$ cat src/rtl/serial_add_ctrl_pkg.sv
// Shared definitions for the bit-serial adder: FSM state encoding and legal operand widths.
// Imported by the controller; contains no logic.
package serial_add_ctrl_pkg;

   typedef enum logic {
      IDLE = 1'b0,
      RUN  = 1'b1
   } state_t;

   localparam int WIDTH_MIN = 2;
   localparam int WIDTH_MAX = 32;

endpackage

$ cat src/rtl/serial_add_ctrl_fa_cell.sv
// Single 1-bit full adder, purely combinational; the one arithmetic cell the controller reuses every cycle.
// Zero latency, no state, no flow control.
module fa_cell (
   input  logic x,
   input  logic y,
   input  logic ci,
   output logic s,
   output logic co
);

   logic w_p;

   assign w_p = x ^ y;
   assign s   = w_p ^ ci;
   assign co  = (x & y) | (ci & w_p);

endmodule

$ cat src/rtl/serial_add_ctrl.sv
// Bit-serial adder controller: adds two WIDTH-bit operands plus carry-in, LSB first, one bit per clock.
// Latency WIDTH cycles; start is only sampled in IDLE, so requests during RUN are dropped.
module serial_add_ctrl
   import serial_add_ctrl_pkg::*;
#(
   parameter int WIDTH = 8
) (
   input  logic             clk,
   input  logic             rst_n,
   input  logic             start,
   input  logic [WIDTH-1:0] a,
   input  logic [WIDTH-1:0] b,
   input  logic             cin,
   output logic             busy,
   output logic             done,
   output logic [WIDTH-1:0] sum,
   output logic             cout
);

   localparam int             CW   = (WIDTH > 1) ? $clog2(WIDTH) : 1;
   localparam logic [CW-1:0]  LAST = CW'(WIDTH - 1);

   state_t           r_state;
   state_t           w_next;
   logic             w_accept;
   logic             w_last;
   logic             w_s;
   logic             w_co;

   logic [WIDTH-1:0] r_a_sh;
   logic [WIDTH-1:0] r_b_sh;
   logic [WIDTH-1:0] r_sum_sh;
   logic             r_c;
   logic [CW-1:0]    r_cnt;
   logic [WIDTH-1:0] r_sum;
   logic             r_cout;
   logic             r_done;

   fa_cell u_fa (
      .x  (r_a_sh[0]),
      .y  (r_b_sh[0]),
      .ci (r_c),
      .s  (w_s),
      .co (w_co)
   );

   always_ff @(posedge clk or negedge rst_n) begin
      if (!rst_n) begin
         r_state <= IDLE;
      end else begin
         r_state <= w_next;
      end
   end

   always_comb begin
      w_next   = r_state;
      w_accept = 1'b0;
      w_last   = 1'b0;
      case (r_state)
         IDLE: begin
            if (start) begin
               w_accept = 1'b1;
               w_next   = RUN;
            end
         end
         RUN: begin
            if (r_cnt == LAST) begin
               w_last = 1'b1;
               w_next = IDLE;
            end
         end
         default: w_next = IDLE;
      endcase
   end

   // Outputs are only rewritten on the final bit, so they hold across later starts.
   always_ff @(posedge clk or negedge rst_n) begin
      if (!rst_n) begin
         r_a_sh   <= '0;
         r_b_sh   <= '0;
         r_sum_sh <= '0;
         r_c      <= 1'b0;
         r_cnt    <= '0;
         r_sum    <= '0;
         r_cout   <= 1'b0;
         r_done   <= 1'b0;
      end else begin
         r_done <= 1'b0;
         if (w_accept) begin
            r_a_sh   <= a;
            r_b_sh   <= b;
            r_c      <= cin;
            r_cnt    <= '0;
            r_sum_sh <= '0;
         end else if (r_state == RUN) begin
            r_a_sh   <= {1'b0, r_a_sh[WIDTH-1:1]};
            r_b_sh   <= {1'b0, r_b_sh[WIDTH-1:1]};
            r_sum_sh <= {w_s, r_sum_sh[WIDTH-1:1]};
            r_c      <= w_co;
            r_cnt    <= r_cnt + 1'b1;
         end
         if (w_last) begin
            r_sum  <= {w_s, r_sum_sh[WIDTH-1:1]};
            r_cout <= w_co;
            r_done <= 1'b1;
         end
      end
   end

   assign busy = (r_state == RUN);
   assign done = r_done;
   assign sum  = r_sum;
   assign cout = r_cout;

endmodule

$ cat config.mk
export PLATFORM = asap7
export DESIGN_NAME = serial_add_ctrl
export DESIGN_NICKNAME = d
export VERILOG_FILES = /design/src/rtl/serial_add_ctrl_pkg.sv /design/src/rtl/serial_add_ctrl_fa_cell.sv /design/src/rtl/serial_add_ctrl.sv
export SDC_FILE = /design/constraint.sdc
export NUM_CORES = 1
export LEC_CHECK = 0
export BUFFER_PORTS_ARGS = -buffer_cell BUFx2_ASAP7_75t_R
export CORE_MARGIN = 1.5
export CORE_UTILIZATION = 50
export CORNER = TC
export DETAILED_ROUTE_END_ITERATION = 12
export GPL_ROUTABILITY_DRIVEN = 0
export HOLD_SLACK_MARGIN = 15.0
export PLACE_DENSITY_LB_ADDON = 0.15
export SLEW_MARGIN = 20
export SYNTH_ARGS = -nofsm -noshare
export SYNTH_HDL_FRONTEND = slang
export SYNTH_HIERARCHICAL = 1
export SYNTH_MINIMUM_KEEP_SIZE = 0
export SYNTH_SLANG_ARGS = --single-unit
$ cat constraint.sdc
# times in ps, capacitances in fF
create_clock -name clk -period 210 [get_ports clk]
set_clock_uncertainty 10 [all_clocks]
set_input_delay 52.5 -clock clk [delete_from_list [all_inputs] [get_ports clk]]
set_output_delay 52.5 -clock clk [all_outputs]
set_load 1 [all_outputs]
==> summary.md <==
| Metric | Value |
|---|---|
| Root buf cell | BUFx2 |
| Final hold violations | 0 |
| Detailed Place HPWL | 352 um |
| Antenna Nets Post-Route | 0 |
| Avg Inst Size Synth | 0.158 um^2 |
| R2R Path End | sum[0] |
| I/O pins | 31 |
| Final setup vio count | 20 |
| # nets final | 286 |
| Hold depth | 4 |
| Synth top area share | 0.546 |
| Min-delay src | b[1] |
| YS warnings | 33 |
| Worst min path class | primary input to flop |
| Starting Density | 0.519 |
| Clock Pin Slew Worst Setup and Hold Paths | 34 ps |
| Cell taking the most area after synthesis | DFFASRHQNx1 |
| Register-to-Register Setup Slack | -19 ps |
| CTS tree | built |
| Average wire per cell in the routed design | 1.56 um |
| Final worst slack | -30.1 ps |
| Reg-to-reg startpoint | busy |
| Synth area leaders | DFFASRHQNx1 55%, AOI21x1 8.4%, OA211x2 6.6% |
| First-pass GRT wire length | slightly below 800 um |
| Worst-margin pin slew | between 80 and 90 ps |
| Via count | 1857 |
| Num CTS Buffers | 5 |
| All-layer global routing usage | 0.0567 |
| Max-cap violations | 0 |
| Mapped Area | 26.4 um^2 |
| Post-Synthesis Cells | 167 |
| Outcome | complete, but fails checks |
| # DRC | 0 |
| Rows | 26 |
| Failing checks | setup timing |
| Final setup TNS | -178 ps |
| Largest net degree at the start of global routing | 24 |
| Area growth, synth to finish | 36.1% |
| Slew headroom | 0.748 |
| Pleak | 25.9 nW |
| Pwr/cell area | 32500 mW/mm^2 |
| DIE AREA | 105 um^2 |
| Critical path startpoint category | flop |
| Clock Sinks | 38 |
| Worst-path fanout max | 2 |
| Final wirelength | 495 um |
| CP endpoint kind | output port |
| Initial DRC count | 49 |
| # H-tree levels | 2 |
| Diode count | 0 |
| CP max stage cell | DFFASRHQNx1 |
| Port bufs | 30 |
| Slowest stage delay, CP | 67 ps |
| Min Tclk post-route | 240 ps |
| Max Slew Vio Count | 0 |
| Worst VDD drop | 0.00747 V |
| Number of detailed-route iterations in the first pass | 2 |
| Distinct cells, synth | 23 |
| Sequential element share of the synthesized area | 0.546 |
| R2R cell count | 5 |
| Final Util | 0.706 |
| GR Overflow Total | 0 |
| Register bit total from synthesis | 38 |
| Core area | 50.8 um^2 |
| Clock tree buffer depth | 2 |
| WS Path Type | flop to output port |
| Req. time, crit path | 148 ps |
| RSZ-0062 raised after global routing | yes |
| Die width | ~10 um |
| Min-Delay Endpoint | r_b_sh[1] |
| Skew-Pair Late Insertion Delay | 52 ps |
| Drt via density | 5.84 |
| Data arrival time of the worst path | 178 ps |
| Share of layout cells above drive strength 1 | 0.417 |
| Die height | around 10 um |
| Post-route clock period utilization | 1.14 |
| Worst-path cell chain | INVx1, BUFx3, BUFx6f |
| Vias in the first global route | ~1700 |
| Fmax achieved | 4.17 GHz |
==> synth_stat cells, drive strengths merged <==
library cell	instances
DFFASRHQN	38
XOR2	1
NAND2	17
AO31	1
AOI21	19
AND2	10
OR2	2
TIEHI	1
INV	21
OR3	7
OR4	1
OA211	15
FA	1
AND3	3
OA21	4
BUF	11
AO21	8
OAI21	6
NOR2	1
==> final cells by class <==
class,count,area [um^2]
Clock buffer,8,0.816
Sequential cell,38,14.4
Timing Repair Buffer,65,6.01
Tie cell,38,1.66
Multi-Input combinational cell,96,10.4
Inverter,21,1.08
Fill cell,255,14.9
Tap cell,52,1.52
==> state kept, by name, indices dropped and copies added (netlist names) <==
signal / flops
done: 1
cout: 1
r_sum_sh: 7
sum: 8
r_cnt: 3
r_a_sh: 8
r_c: 1
r_b_sh: 8
busy: 1
==> critical path, delay by kind of cell (launching register included) <==
kind	cells	cell delay [ps]
flip-flops	1	67
buffers and inverters	3	57
==> cells by family after synthesis <==
| kind of cell | Yosys count | share of synthesized area |
|---|---|---|
| AO/OA/AOI/OAI | 53 | 0.228 |
| XOR/XNOR | 1 | 0.00608 |
| adder cells (fa/ha/maj) | 1 | 0.00774 |
| buffers and inverters | 32 | 0.0736 |
| flip-flops | 38 | 0.546 |
| other | 1 | 0.00166 |
| AND/OR/NAND/NOR | 41 | 0.137 |
==> placed cells by master (no fill, tap or decap), types with 2 or more instances in the layout <==
master / n
DFFASRHQNx1: 38
BUFx2: 30
AND2x2: 3
AND2x4: 7
BUFx3: 31
INVx2: 2
OAI21x1: 6
NAND2x1: 17
INVx3: 2
AOI21x1: 19
TIEHIx1: 38
OR2x2: 2
AO21x1: 8
BUFx6f: 8
OA21x2: 4
INVx1: 16
OA211x2: 15
OR3x1: 7
AND3x1: 3
==> per-layer routing <==
layer  GRT usage  vias to the layer above  wire length [um]
M6             0                        0                 0
M5        0.0238                        0                23
M7             0                        -                 0
M4        0.0231                       24                48
M1             -                      704                 -
M3         0.105                      116               243
M2         0.128                     1013               180
==> repair_timing <==
action	CTS	global route
setup buffers	6	9
resized for setup	15	14
pin swaps	3	2
endpoints found under the setup margin	14	34
gates cloned	1	0
hold buffers	3	2
endpoints found under the hold margin	15	2
==> metrics by stage <==
stage	hold slack (ps)	total power, mW	cells	setup slack, ps	area [um^2]
2_1_floorplan	21.3	0.797	204	0.158	28.0
3_3_place_gp	44.8	0.898	289	4.29	32.2
5_1_grt	19.7	1.20	318	-39.4	35.9
4_1_cts	16.3	1.08	307	-27.7	34.2
3_5_place_dp	45.9	0.909	289	-2.83	32.2
6_report	22.5	1.17	318	-30.1	35.9
==> worst max-delay path by stage <==
stage	slack, ps	end	depth (start not counted)	from
global route	-39	busy	3	busy
floorplan	0.2	r_sum_sh[1]	4	busy
CTS	-28	busy	3	busy
detailed placement	-3	r_sum_sh[7]	4	r_a_sh[0]
global placement	4	sum[3]	4	busy
finish	-30	busy	3	busy
==> power by group <==
part | switching [mW] | internal [mW]
Clock | 0.0675 | 0.0646
Sequential | 0.0703 | 0.359
Combinational | 0.260 | 0.344
Total | 0.398 | 0.767
(Power assumes the default switching activity.)
